===== config.mk =====
export PLATFORM = ihp-sg13g2
export DESIGN_NAME = timer_arbiter
export DESIGN_NICKNAME = d
export VERILOG_FILES = /design/src/rtl/timer_arbiter.sv
export SDC_FILE = /design/constraint.sdc
export NUM_CORES = 1
export LEC_CHECK = 0
export ABC_AREA = 1
export BUFFER_PORTS_ARGS = -buffer_cell sg13g2_buf_2
export CAP_MARGIN = 5
export CORE_MARGIN = 30
export CORE_UTILIZATION = 60
export CTS_CLUSTER_DIAMETER = 150
export DETAILED_ROUTE_END_ITERATION = 12
export GPL_TIMING_DRIVEN = 0
export HOLD_SLACK_MARGIN = 0.15
export PLACE_DENSITY = 0.92
export SLEW_MARGIN = 10
export SYNTH_ARGS = -nofsm -noshare
export SYNTH_HDL_FRONTEND = slang
export SYNTH_SLANG_ARGS = --single-unit
export TNS_END_PERCENT = 100

===== constraint.sdc =====
create_clock -name clk -period 3.2 [get_ports clk]
set_clock_uncertainty 0.1 [all_clocks]
set_input_delay 0.48 -clock clk [delete_from_list [all_inputs] [get_ports clk]]
set_output_delay 0.48 -clock clk [all_outputs]
set_load 0.02 [all_outputs]

===== src/rtl/timer_arbiter.sv =====
// timer_arbiter: round-robin owner selection for a single shared up-counter.
// The granted requester's terminal count is latched at grant time. The counter
// clears and runs up to that count, and a one-cycle done pulse is returned to
// the owner before the arbiter goes back to idle.
module timer_arbiter #(
    parameter int N = 4,
    parameter int R = 4
) (
    input  logic             clk,
    input  logic             reset,
    input  logic [R-1:0]     req,
    input  logic [R*N-1:0]   tc,
    output logic [R-1:0]     grant,
    output logic [R-1:0]     done,
    output logic             busy,
    output logic [N-1:0]     q
);

    localparam int RW = (R > 1) ? $clog2(R) : 1;

    localparam logic [1:0] ST_IDLE  = 2'd0;
    localparam logic [1:0] ST_COUNT = 2'd1;
    localparam logic [1:0] ST_DONE  = 2'd2;

    logic [1:0]    state_q,  state_d;
    logic [R-1:0]  grant_q,  grant_d;
    logic [R-1:0]  done_q,   done_d;
    logic          busy_q,   busy_d;
    logic [N-1:0]  cnt_q,    cnt_d;
    logic [N-1:0]  tc_q,     tc_d;
    logic [RW-1:0] owner_q,  owner_d;
    logic [RW-1:0] rr_ptr_q, rr_ptr_d;

    // Unpacked view of the per-requester terminal counts.
    logic [N-1:0] tc_arr [R];

    generate
        for (genvar gi = 0; gi < R; gi++) begin : g_tc_unpack
            assign tc_arr[gi] = tc[gi*N +: N];
        end
    endgenerate

    logic          pick_valid;
    logic [RW-1:0] pick_idx;
    logic [R-1:0]  pick_onehot;
    logic [RW:0]   scan_sum;
    logic [RW-1:0] next_ptr;

    // The first active request at or above rr_ptr wins, wrapping from R-1 to 0.
    always_comb begin
        pick_valid  = 1'b0;
        pick_idx    = '0;
        pick_onehot = '0;
        scan_sum    = '0;
        for (int i = 0; i < R; i++) begin
            scan_sum = {1'b0, rr_ptr_q} + (RW+1)'(i);
            if (scan_sum >= (RW+1)'(R)) begin
                scan_sum = scan_sum - (RW+1)'(R);
            end
            if (!pick_valid && req[scan_sum[RW-1:0]]) begin
                pick_valid = 1'b1;
                pick_idx   = scan_sum[RW-1:0];
            end
        end
        pick_onehot[pick_idx] = 1'b1;
    end

    // The owner that was just served drops to the lowest priority.
    assign next_ptr = (owner_q == RW'(R-1)) ? '0 : owner_q + RW'(1);

    // Next-state logic: grant, count to the latched terminal count, pulse done.
    always_comb begin
        state_d  = state_q;
        grant_d  = grant_q;
        done_d   = '0;
        busy_d   = busy_q;
        cnt_d    = cnt_q;
        tc_d     = tc_q;
        owner_d  = owner_q;
        rr_ptr_d = rr_ptr_q;
        case (state_q)
            ST_IDLE: begin
                grant_d = '0;
                busy_d  = 1'b0;
                cnt_d   = '0;
                if (pick_valid) begin
                    state_d = ST_COUNT;
                    owner_d = pick_idx;
                    tc_d    = tc_arr[pick_idx];
                    grant_d = pick_onehot;
                    busy_d  = 1'b1;
                end
            end
            ST_COUNT: begin
                if (!req[owner_q]) begin
                    // The owner abandoned its request, so no done pulse is sent.
                    state_d  = ST_IDLE;
                    grant_d  = '0;
                    busy_d   = 1'b0;
                    cnt_d    = '0;
                    rr_ptr_d = next_ptr;
                end else if (cnt_q == tc_q) begin
                    // The counter holds at the terminal count and never wraps.
                    state_d = ST_DONE;
                    done_d  = grant_q;
                end else begin
                    cnt_d = cnt_q + N'(1);
                end
            end
            ST_DONE: begin
                state_d  = ST_IDLE;
                grant_d  = '0;
                busy_d   = 1'b0;
                cnt_d    = '0;
                rr_ptr_d = next_ptr;
            end
            default: begin
                state_d = ST_IDLE;
                grant_d = '0;
                busy_d  = 1'b0;
                cnt_d   = '0;
            end
        endcase
    end

    // State registers. Reset overrides everything, including a count in progress.
    always_ff @(posedge clk) begin
        if (reset) begin
            state_q  <= ST_IDLE;
            grant_q  <= '0;
            done_q   <= '0;
            busy_q   <= 1'b0;
            cnt_q    <= '0;
            tc_q     <= '0;
            owner_q  <= '0;
            rr_ptr_q <= '0;
        end else begin
            state_q  <= state_d;
            grant_q  <= grant_d;
            done_q   <= done_d;
            busy_q   <= busy_d;
            cnt_q    <= cnt_d;
            tc_q     <= tc_d;
            owner_q  <= owner_d;
            rr_ptr_q <= rr_ptr_d;
        end
    end

    assign grant = grant_q;
    assign done  = done_q;
    assign busy  = busy_q;
    assign q     = cnt_q;

endmodule


==> key figures, run 1 <==
Clock tree
  – CTS tree: done
  – Clock Tree Root: buf_2
  – Htree depth: 2
  – Worst-Skew Late Latency: 0.20 ns
  – Clock slew at reported path FFs: 0.07 ns
  – Num CTS Buffers: 5
  – Post-CTS sizing: 0
  – TritonCTS Sinks: 23
  – Post-CTS Hold Buffers: 0
  – Setup bufs post-CTS: 0
  – Clock buffer depth: 2

Synth
  – Synth top area cells: dfrbpq_1 41%, nand2_1 12%, nand3_1 7.2%
  – Mapped cell area: 2760 um^2
  – Syn Area/Cell: 13.2 um^2
  – Yosys warns: 1
  – Synth area leader: dfrbpq_1
  – Synth top area share: 0.408
  – Synth cell types: 24
  – Post-synth top cells: 45 x nand2_1, 23 x dfrbpq_1, 22 x nand3_1, 22 x nor2_1, 20 x inv_1
  – Top-count cell post-synth: nand2_1
  – Register area share after synthesis: 0.408
  – Yosys reg bits: 23
  – Post-Synthesis Cells: 209
  – Top FF cell, synth: dfrbpq_1

STA
  – F_max: 518 MHz
  – Fin. max-slew vios: 0
  – Setup TNS: 0 ns
  – RSZ-0062 raised after global routing: false
  – Measured slew at the worst slew-check pin: roughly 0.19 ns
  – Setup-failing EPs final: 0
  – Setup ws final: 1.27 ns
  – Fin crit share: 0.604
  – Slew headroom: 0.924
  – Pins over their fanout limit: 0
  – Minimum clock period: 1.93 ns
  – Hold Vio Cnt, Final: 0

Floorplanning
  – Die Ht: 128 um
  – I/O pins: 35
  – Die area: about 16000 um^2
  – Initial core utilization: 0.640
  – TAP cells: 0
  – Cell Rows: 17
  – Standard cell core area: 4320 um^2
  – Die Wd: approximately 130 um

Global route
  – Grt total ovfl: 0
  – Pin count of the biggest net entering global routing: 9
  – Number of global-route vias before repair: 1398
  – Global-route wire length before repair: 8550 um
  – Antenna violations before repair: 0
  – Total track usage: 0.0473

Worst setup path
  – Max incr delay on CP: 0.30 ns
  – RR Startpoint: rr_ptr_q[0]
  – R2R Path End: tc_q[0]
  – Arrival time worst endpoint: 1.93 ns
  – Reg2reg setup slack: 1.27 ns
  – Reg2Reg Depth: 14
  – Crit-path max FO: 8
  – CP required: 3.20 ns
  – Kind of critical path: flip-flop to flip-flop
  – CP most frequent cell: nor2b_1
  – Worst Setup End Kind: flip-flop
  – Crit path cell chain: buf_16 -> buf_1 -> xor2_1 -> nor2_1 -> nor2_2 -> nand3_1 -> nor2b_2 -> buf_8 -> buf_1 -> nand2_2 -> nor2b_1 -> nor2_1 -> nor2b_1 -> nor2b_1
  – Critical Path Sink: tc_q[0]
  – Crit path launch: rr_ptr_q[0]
  – Critical Path Slowest Stage Cell: dfrbpq_1
  – Crit start category: flip-flop

Cells and area
  – Finished Core Util: 0.770
  – Fill cell count: 206
  – Area Overhead vs Synth: 20.4%
  – Nets: 300
  – Layout cell share with drive strength beyond 1: 0.220
  – # diodes: 0

Drt
  – DRT Pass-1 Iters: 4
  – WL final: roughly 5500 um
  – DR vias/cell: 5.23
  – Starting DRT DRC Count: 95
  – Drt wl/cell: 19.8 um
  – ANT nets after route: 0
  – Vias: about 1400
  – DRC: 0

Power
  – VDD IR max: 3460 uV
  – Power Density: about 400 nW/um^2
  – Tot Pwr: 0.00129 W
  – Leakage power: 79.0 nW

Hold path
  – Worst hold path class: flip-flop to flip-flop

Job
  – Max-cap viol count: 0

Run status
  – Status: completed

Placed design
  – DP Wirelength: 4600 um
  – Dpl ws: roughly 1.3 ns
  – Port Buffers: 34
  – Final Wtd Congestion: 0.529
## per-layer routing
metal   up-vias  share of wire  wire length [um]  GRT usage
Metal1      795              -                 -          -
Metal2      616           0.52              2860      0.120
Metal3       35           0.44              2410     0.0743
Metal4        2          0.034               186          0
Metal5        -         0.0042                23          0
## power breakdown
group | internal (W) | total (W) | switching [W]
logic | 0.000279 | 0.000677 | 0.000397
registers | 0.000487 | 0.000525 | 0.0000381
clock network | 0.0000322 | 0.0000902 | 0.0000580
## layout by cell type, fill, tap and decap left out
| cell | count |
|---|---|
| a21oi_1 | 10 |
| a22oi_1 | 2 |
| and2_1 | 1 |
| buf_1 | 7 |
| buf_16 | 1 |
| buf_2 | 40 |
| buf_8 | 2 |
| dfrbpq_1 | 23 |
| inv_1 | 21 |
| inv_4 | 1 |
| nand2_1 | 45 |
| nand2_2 | 11 |
| nand2b_1 | 1 |
| nand3_1 | 22 |
| nand4_1 | 2 |
| nor2_1 | 22 |
| nor2_2 | 4 |
| nor2b_1 | 13 |
| nor2b_2 | 2 |
| nor3_1 | 6 |
| o21ai_1 | 11 |
| tiehi | 23 |
| xnor2_1 | 4 |
| xor2_1 | 3 |
## area by class of cell
type / count / area [um^2] / share of cell area
flip-flops and latches: 23 / 1130 / 0.339
plain buffers: 5 / 109 / 0.0327
multi-input cells: 159 / 1400 / 0.421
clock buffers: 5 / 45.4 / 0.0136
inverters: 21 / 120 / 0.0360
clock inverters: 1 / 5.44 / 0.00164
tie cells: 23 / 167 / 0.0502
repair buffers: 40 / 352 / 0.106
## critical path: cells and delay by family (launching register included)
kind	cells	cell delay, ns
DFF	1	0.30
xor gates and xnor gates	1	0.18
and+or+nand+nor	9	0.71
buffers and inverters	4	0.52
## sequential cells by signal, indices dropped and copies added (netlist names)
name / flops
owner_q: 2
q: 4
busy: 1
state_q: 2
grant: 4
tc_q: 4
rr_ptr_q: 2
done: 4
## through the flow
step           hold WS, ns  instance area [um^2]  cells
2_1_floorplan        0.219                  2920    231
3_3_place_gp         0.182                  3230    265
3_5_place_dp         0.181                  3270    271
4_1_cts              0.200                  3330    277
5_1_grt              0.215                  3330    277
6_report             0.203                  3330    277
## kinds of logic after synthesis
kind of cell | count (synthesis) | synth area share
buf+inv | 26 | 0.0827
other cells | 1 | 0.00263
xor+xnor | 7 | 0.0368
flops | 23 | 0.408
compound gates | 23 | 0.0768
simple gates | 129 | 0.393
## how the worst min path moves through the flow
| stage | startpoint | endpoint | depth (start not counted) | slack, ns |
|---|---|---|---|---|
| 6_report | grant[2] | done[2] | 2 | 0.20 |
| 5_1_grt | grant[2] | done[2] | 2 | 0.22 |
| 4_1_cts | grant[2] | done[2] | 2 | 0.20 |
| 3_5_place_dp | grant[2] | done[2] | 2 | 0.18 |
| 3_3_place_gp | grant[2] | done[2] | 2 | 0.18 |
| 2_1_floorplan | owner_q[0] | owner_q[0] | 2 | 0.22 |
(Power assumes the default switching activity.)
==> inputs of run 2 (changes only) <==
--- a/config.mk
+++ b/config.mk
@@ -9,12 +9,12 @@
 export BUFFER_PORTS_ARGS = -buffer_cell sg13g2_buf_2
 export CAP_MARGIN = 5
 export CORE_MARGIN = 30
-export CORE_UTILIZATION = 60
+export CORE_UTILIZATION = 55
 export CTS_CLUSTER_DIAMETER = 150
 export DETAILED_ROUTE_END_ITERATION = 12
 export GPL_TIMING_DRIVEN = 0
 export HOLD_SLACK_MARGIN = 0.15
-export PLACE_DENSITY = 0.92
+export PLACE_DENSITY = 0.86
 export SLEW_MARGIN = 10
 export SYNTH_ARGS = -nofsm -noshare
 export SYNTH_HDL_FRONTEND = slang
==> constraint.sdc (replaced) <==
create_clock -name clk -period 1.95 [get_ports clk]
set_clock_uncertainty 0.1 [all_clocks]
set_input_delay 0.2925 -clock clk [delete_from_list [all_inputs] [get_ports clk]]
set_output_delay 0.2925 -clock clk [all_outputs]
set_load 0.02 [all_outputs]
==> key figures, run 2 (same netlist as run 1, synthesis figures left out) <==
Run status
  – Status: completed

Worst setup path
  – CP most frequent cell: nor2b_1
  – Worst Path Buf+Inv: 4 (unchanged)
  – Crit path cell chain: buf_16 -> buf_2 -> xor2_1 -> nor2_1 -> nor2_2 -> nand3_1 -> nor2b_2 -> buf_8 -> buf_1 -> nand2_2 -> nor2b_1 -> nor2_1 -> nor2b_1 -> nor2b_1
  – Crit-path max FO: 8 (unchanged)
  – Kind of critical path: flip-flop to flip-flop
  – Crit-path leading delay family: simple AND/OR/NAND/NOR gates
  – Max incr delay on CP: 0.24 ns (-0.06 ns)
  – Worst Setup End Kind: flip-flop
  – Arrival time worst endpoint: 1.74 ns (-0.19 ns)
  – Crit start category: flip-flop
  – CP required: 1.93 ns (-1.27 ns)
  – Critical Path Slowest Stage Cell: dfrbpq_2

Placed design
  – Dpl ws: 0.0626 ns (-1.21 ns)
  – Port Buffers: 34 (unchanged)
  – Final Wtd Congestion: 0.511 (-3.4%)
  – DP Wirelength: 4660 um (+1.4%)
  – Cell total after placement: 271 (unchanged)
  – Dpl cell area: 3270 um^2 (unchanged)

Drt
  – Starting DRT DRC Count: 51 (-46%)
  – DR vias/cell: 5.14 (-1.7%)
  – Detail Route Metal3 WL: 2230 um (-7.3%)
  – ANT nets after route: 0 (unchanged)
  – Metal2 wire length: 3110 um (+9.0%)
  – DRC: 0 (unchanged)
  – WL final: 5450 um (-0.49%)
  – DRT Pass-1 Iters: 4 (unchanged)
  – Routed wl Metal4: 100 um (-46%)
  – Drt wl/cell: 19.7 um (-0.49%)
  – Vias: 1424 (-1.7%)
  – DR top layer: Metal4

Global route
  – Global-route wire length before repair: 9040 um (+5.8%)
  – Total track usage: 0.0452 (-0.00211)
  – Grt total ovfl: 0 (unchanged)
  – Antenna violations before repair: 0 (unchanged)
  – Number of global-route vias before repair: 1470 (+5.2%)
  – Pin count of the biggest net entering global routing: 9 (unchanged)

Clock tree
  – Worst-Skew Late Latency: 0.19 ns (about the same)
  – CTS tree: done
  – TritonCTS Sinks: 23 (unchanged)
  – Clock buffer depth: 2 (unchanged)
  – Post-CTS sizing: 0 (unchanged)
  – Setup bufs post-CTS: 0 (unchanged)
  – Htree depth: 2 (unchanged)
  – Num CTS Buffers: 5 (unchanged)
  – Post-CTS Hold Buffers: 0 (unchanged)
  – Clock slew at reported path FFs: 0.05 ns (-0.02 ns)
  – Clock Tree Root: buf_4

Floorplanning
  – TAP cells: 0 (unchanged)
  – Die Wd: 131 um (+2.4%)
  – Initial core utilization: 0.576 (-0.0643)
  – Standard cell core area: 4800 um^2 (+11%)
  – I/O pins: 35 (unchanged)
  – Die area: 17100 um^2 (+4.8%)
  – Cell Rows: 18 (+1)
  – Die Ht: 131 um (+2.4%)

Hold path
  – Worst hold path class: flip-flop to flip-flop

STA
  – Fin crit share: 0.902 (+0.299)
  – Setup-failing EPs final: 0 (unchanged)
  – Minimum clock period: 1.76 ns (-0.172 ns)
  – Setup ws final: 0.190 ns (-1.08 ns)
  – Hold Vio Cnt, Final: 0 (unchanged)
  – RSZ-0062 raised after global routing: false
  – F_max: 568 MHz (+9.8%)
  – Slew headroom: 0.923 (-0.00187)
  – Setup TNS: 0 ns (unchanged)
  – Pins over their fanout limit: 0 (unchanged)
  – Measured slew at the worst slew-check pin: 0.194 ns (+0.00469 ns)
  – Fin. max-slew vios: 0 (unchanged)

Cells and area
  – Post-route insts no fill: 277 (unchanged)
  – Most common cell after layout, fill and taps aside: nand2_1
  – Final Cell Area: 3360 um^2 (+0.98%)
  – Layout cell share with drive strength beyond 1: 0.231 (+0.0108)
  – Nets: 300 (unchanged)
  – Most frequent cells in the layout: 45 x nand2_1, 37 x buf_2, 23 x tiehi
  – # diodes: 0 (unchanged)
  – Area Overhead vs Synth: 21.5%

Power
  – VDD IR max: 5130 uV (+49%)
  – Tot Pwr: 0.00217 W (+68%)
  – Power Density: 648 nW/um^2 (+67%)
  – Leakage power: 103 nW (+31%)

Job
  – Max-cap viol count: 0 (unchanged)
run 2: per-layer routing:
layer | vias to the layer above | GRT usage
Metal4 | 0 | 0
Metal1 | 799 | -
Metal5 | - | 0
Metal2 | 601 | 0.121
Metal3 | 24 | 0.0660
run 2: path summary, 6_finish.rpt:
check | from | to | slack (ns) | depth (start not counted)
worst min register to register | grant[0] | done[0] | 0.20 | 2
worst max register to register | rr_ptr_q[0] | tc_q[3] | 0.19 | 14
worst max-delay path | rr_ptr_q[0] | tc_q[3] | 0.19 | 14
worst min-delay path | grant[0] | done[0] | 0.20 | 2
run 2: area by class of cell:
type,count,area [um^2]
Fill cell,265,1440
Multi-Input combinational cell,159,1400
Sequential cell,23,1130
Timing Repair Buffer,40,356
Tie cell,23,167
Inverter,21,120
Buffer,5,109
Clock buffer,5,72.6
Clock inverter,1,5.44
run 2: worst reg2reg max path: stages (launching register included):
cell,delay (ns)
dfrbpq_2,0.24
buf_16,0.10
buf_2,0.11
xor2_1,0.15
nor2_1,0.07
nor2_2,0.08
nand3_1,0.11
nor2b_2,0.12
buf_8,0.07
buf_1,0.15
nand2_2,0.09
nor2b_1,0.04
nor2_1,0.06
nor2b_1,0.12
nor2b_1,0.04
run 2: power by group:
part / total [W] / internal (W) / switching [W]
sequential: 0.000869 / 0.000805 / 0.0000641
combinational: 0.00111 / 0.000462 / 0.000650
clock: 0.000194 / 0.0000960 / 0.0000979
total: 0.00217 / 0.00136 / 0.000812
run 2: metrics by stage:
stage | utilization | hold slack (ns)
after floorplan | - | 0.219
after global placement | 0.673 | 0.184
after detailed placement | 0.682 | 0.190
after CTS | 0.698 | 0.206
after global routing | 0.700 | 0.219
final | 0.700 | 0.203
==> inputs of run 3 (changes only) <==
--- a/config.mk
+++ b/config.mk
@@ -7,14 +7,13 @@
 export LEC_CHECK = 0
 export ABC_AREA = 1
 export BUFFER_PORTS_ARGS = -buffer_cell sg13g2_buf_2
-export CAP_MARGIN = 5
 export CORE_MARGIN = 30
 export CORE_UTILIZATION = 55
 export CTS_CLUSTER_DIAMETER = 150
 export DETAILED_ROUTE_END_ITERATION = 12
 export GPL_TIMING_DRIVEN = 0
 export HOLD_SLACK_MARGIN = 0.15
-export PLACE_DENSITY = 0.86
+export PLACE_DENSITY_LB_ADDON = 0.25
 export SLEW_MARGIN = 10
 export SYNTH_ARGS = -nofsm -noshare
 export SYNTH_HDL_FRONTEND = slang
==> key figures, run 3 (same netlist as run 1, synthesis figures left out) <==
Run status
  – Status: completed

Worst setup path
  – Kind of critical path: flip-flop to flip-flop
  – Reg2Reg Depth: 15 (+1)
  – Critical Path Slowest Stage Cell: dfrbpq_2
  – Reg2reg setup slack: 0.19 ns (about the same)
  – Crit-path max FO: 8 (unchanged)
  – RR Startpoint: rr_ptr_q[0]
  – Arrival time worst endpoint: 1.73 ns (about the same)
  – Crit start category: flip-flop
  – CP required: 1.92 ns (about the same)
  – R2R Path End: tc_q[3]
  – Worst Setup End Kind: flip-flop
  – Critical Path Sink: tc_q[3]
  – Max incr delay on CP: 0.24 ns (about the same)
  – Crit path cell chain: buf_16 -> buf_1 -> nand2_1 -> nand2_2 -> nand2_1 -> o21ai_1 -> nand2_1 -> nor2b_2 -> buf_8 -> buf_1 -> nand2_2 -> nor2b_1 -> nor2_1 -> nor2b_1 -> nor2b_1
  – Crit path launch: rr_ptr_q[0]

Floorplanning
  – I/O pins: 35 (unchanged)
  – Cell Rows: 18 (unchanged)
  – TAP cells: 0 (unchanged)
  – Die Wd: 131 um (unchanged)
  – Initial core utilization: 0.576 (unchanged)
  – Standard cell core area: 4800 um^2 (unchanged)
  – Die area: 17100 um^2 (unchanged)
  – Die Ht: 131 um (unchanged)

Cells and area
  – Final Cell Area: 3360 um^2 (about the same)
  – Nets: 300 (unchanged)
  – Area Overhead vs Synth: 21.5% (about the same)
  – Most frequent cells in the layout: 45 x nand2_1, 36 x buf_2, 23 x tiehi
  – # diodes: 0 (unchanged)
  – Layout cell share with drive strength beyond 1: 0.227 (-0.00361)
  – Most common cell after layout, fill and taps aside: nand2_1

Drt
  – WL final: 5400 um (-0.97%)
  – ANT nets after route: 0 (unchanged)
  – Starting DRT DRC Count: 42 (-18%)
  – Metal2 wire length: 2670 um (-14%)
  – Vias: 1406 (-1.3%)
  – DRC: 0 (unchanged)
  – DR vias/cell: 5.08 (-1.3%)
  – Drt wl/cell: 19.5 um (-0.97%)
  – Routed wl Metal4: 63 um (-37%)
  – Detail Route Metal3 WL: 2660 um (+19%)
  – DRT Pass-1 Iters: 4 (unchanged)

Power
  – Leakage power: 105 nW (+1.8%)
  – Clock share of power: 0.089 (about the same)
  – VDD IR max: 7760 uV (+51%)
  – Sw Ratio: 0.371 (-0.00180)
  – Internal Dissipation: 0.00136 W (-0.14%)
  – Power Density: 645 nW/um^2 (-0.37%)
  – Switching power: 0.000804 W (-0.90%)
  – Flop pwr share: 0.401 (about the same)
  – Logic pwr share: 0.510 (about the same)

STA
  – Setup TNS: 0 ns (unchanged)
  – Setup ws final: 0.191 ns (+0.000181 ns)
  – Slew headroom: 0.920 (-0.00275)
  – Hold Vio Cnt, Final: 0 (unchanged)
  – RSZ-0062 raised after global routing: false
  – Setup-failing EPs final: 0 (unchanged)
  – Fin crit share: 0.902 (about the same)
  – F_max: 568 MHz (about the same)
  – Minimum clock period: 1.76 ns (-0.000181 ns)
  – Worst Hold Slack: 0.195 ns (-0.00804 ns)
  – Fin. max-slew vios: 0 (unchanged)
  – Measured slew at the worst slew-check pin: 0.201 ns (+0.00690 ns)
  – Pins over their fanout limit: 0 (unchanged)

Clock tree
  – Worst-Skew Late Latency: 0.19 ns (about the same)
  – Clock slew at reported path FFs: 0.04 ns (about the same)
  – Post-CTS Hold Buffers: 0 (unchanged)
  – CTS tree: done
  – Num CTS Buffers: 5 (unchanged)
  – Clock buffer depth: 2 (unchanged)
  – Htree depth: 2 (unchanged)
  – Setup bufs post-CTS: 0 (unchanged)
  – TritonCTS Sinks: 23 (unchanged)
  – Clock Tree Root: buf_4

Job
  – Max-cap viol count: 0 (unchanged)

Global route
  – Antenna violations before repair: 0 (unchanged)
  – Pin count of the biggest net entering global routing: 9 (unchanged)
  – Total track usage: 0.0447 (-0.000459)
  – Grt total ovfl: 0 (unchanged)
  – Number of global-route vias before repair: 1434 (-2.4%)
  – Global-route wire length before repair: 8650 um (-4.4%)

Placed design
  – Port Buffers: 34 (unchanged)
  – Dpl ws: 0.112 ns (+0.0497 ns)
  – DP Wirelength: 4630 um (-0.69%)
  – Final Wtd Congestion: 0.552 (+8.1%)
  – Dpl cell area: 3270 um^2 (unchanged)

Hold path
  – Worst hold path class: flip-flop to flip-flop
-- run 3: cell count changes in the layout (fill, tap and decap cells not counted) --
cell	delta
buf_2	-1
buf_1	+1
-- run 3: repair_timing --
action | 4_1_cts | 5_1_grt
setup endpoints to repair | 0 | 4
resized for setup | 0 | 2
hold endpoints to repair | 0 | 0
-- run 3: stage by stage --
stage / total power (W) / util / std cells
6_report: 0.00217 / 0.699 / 277
3_5_place_dp: 0.00198 / 0.682 / 271
4_1_cts: 0.00217 / 0.698 / 277
2_1_floorplan: 0.00171 / - / 231
3_3_place_gp: 0.00192 / 0.673 / 265
5_1_grt: 0.00233 / 0.699 / 277
-- run 3: worst min path at each step --
stage | startpoint | end | slack (ns) | cells after the start
2_1_floorplan | owner_q[0] | owner_q[0] | 0.22 | 2
3_3_place_gp | grant[1] | done[1] | 0.18 | 2
3_5_place_dp | grant[1] | done[1] | 0.18 | 2
4_1_cts | grant[1] | done[1] | 0.20 | 2
5_1_grt | grant[0] | done[0] | 0.21 | 2
6_report | grant[1] | done[1] | 0.19 | 2
-- run 3: cell type report --
| cell class | count | area, um^2 |
|---|---|---|
| clock buffer | 5 | 72.6 |
| sequential | 23 | 1130 |
| tie | 23 | 167 |
| timing repair buffer | 40 | 354 |
| inverter | 21 | 120 |
| multi-input combinational | 159 | 1400 |
| clock inverter | 1 | 5.44 |
| fill | 260 | 1440 |
| buffer | 5 | 109 |
-- run 3: worst max-delay path: cells and delay by family, from the launching register on --
| family | cells | cell delay, ns |
|---|---|---|
| AO/OA/AOI/OAI | 1 | 0.07 |
| buffers and inverters | 4 | 0.50 |
| AND/OR/NAND/NOR | 10 | 0.73 |
| flip-flops | 1 | 0.24 |
-- run 3: power groups by stage --
stage	combinational (W)	sequential, W	clock [W]
5_1_grt	0.00123	0.000878	0.000217
3_3_place_gp	0.00104	0.000874	0
6_report	0.00111	0.000869	0.000192
4_1_cts	0.00110	0.000868	0.000199
3_5_place_dp	0.00110	0.000877	0
2_1_floorplan	0.000822	0.000884	0
-- run 3: layer usage --
metal	share of wire	vias up	track usage
Metal1	-	797	-
Metal2	0.50	589	0.105
Metal3	0.49	20	0.0772
Metal4	0.012	0	0
Metal5	0	-	0
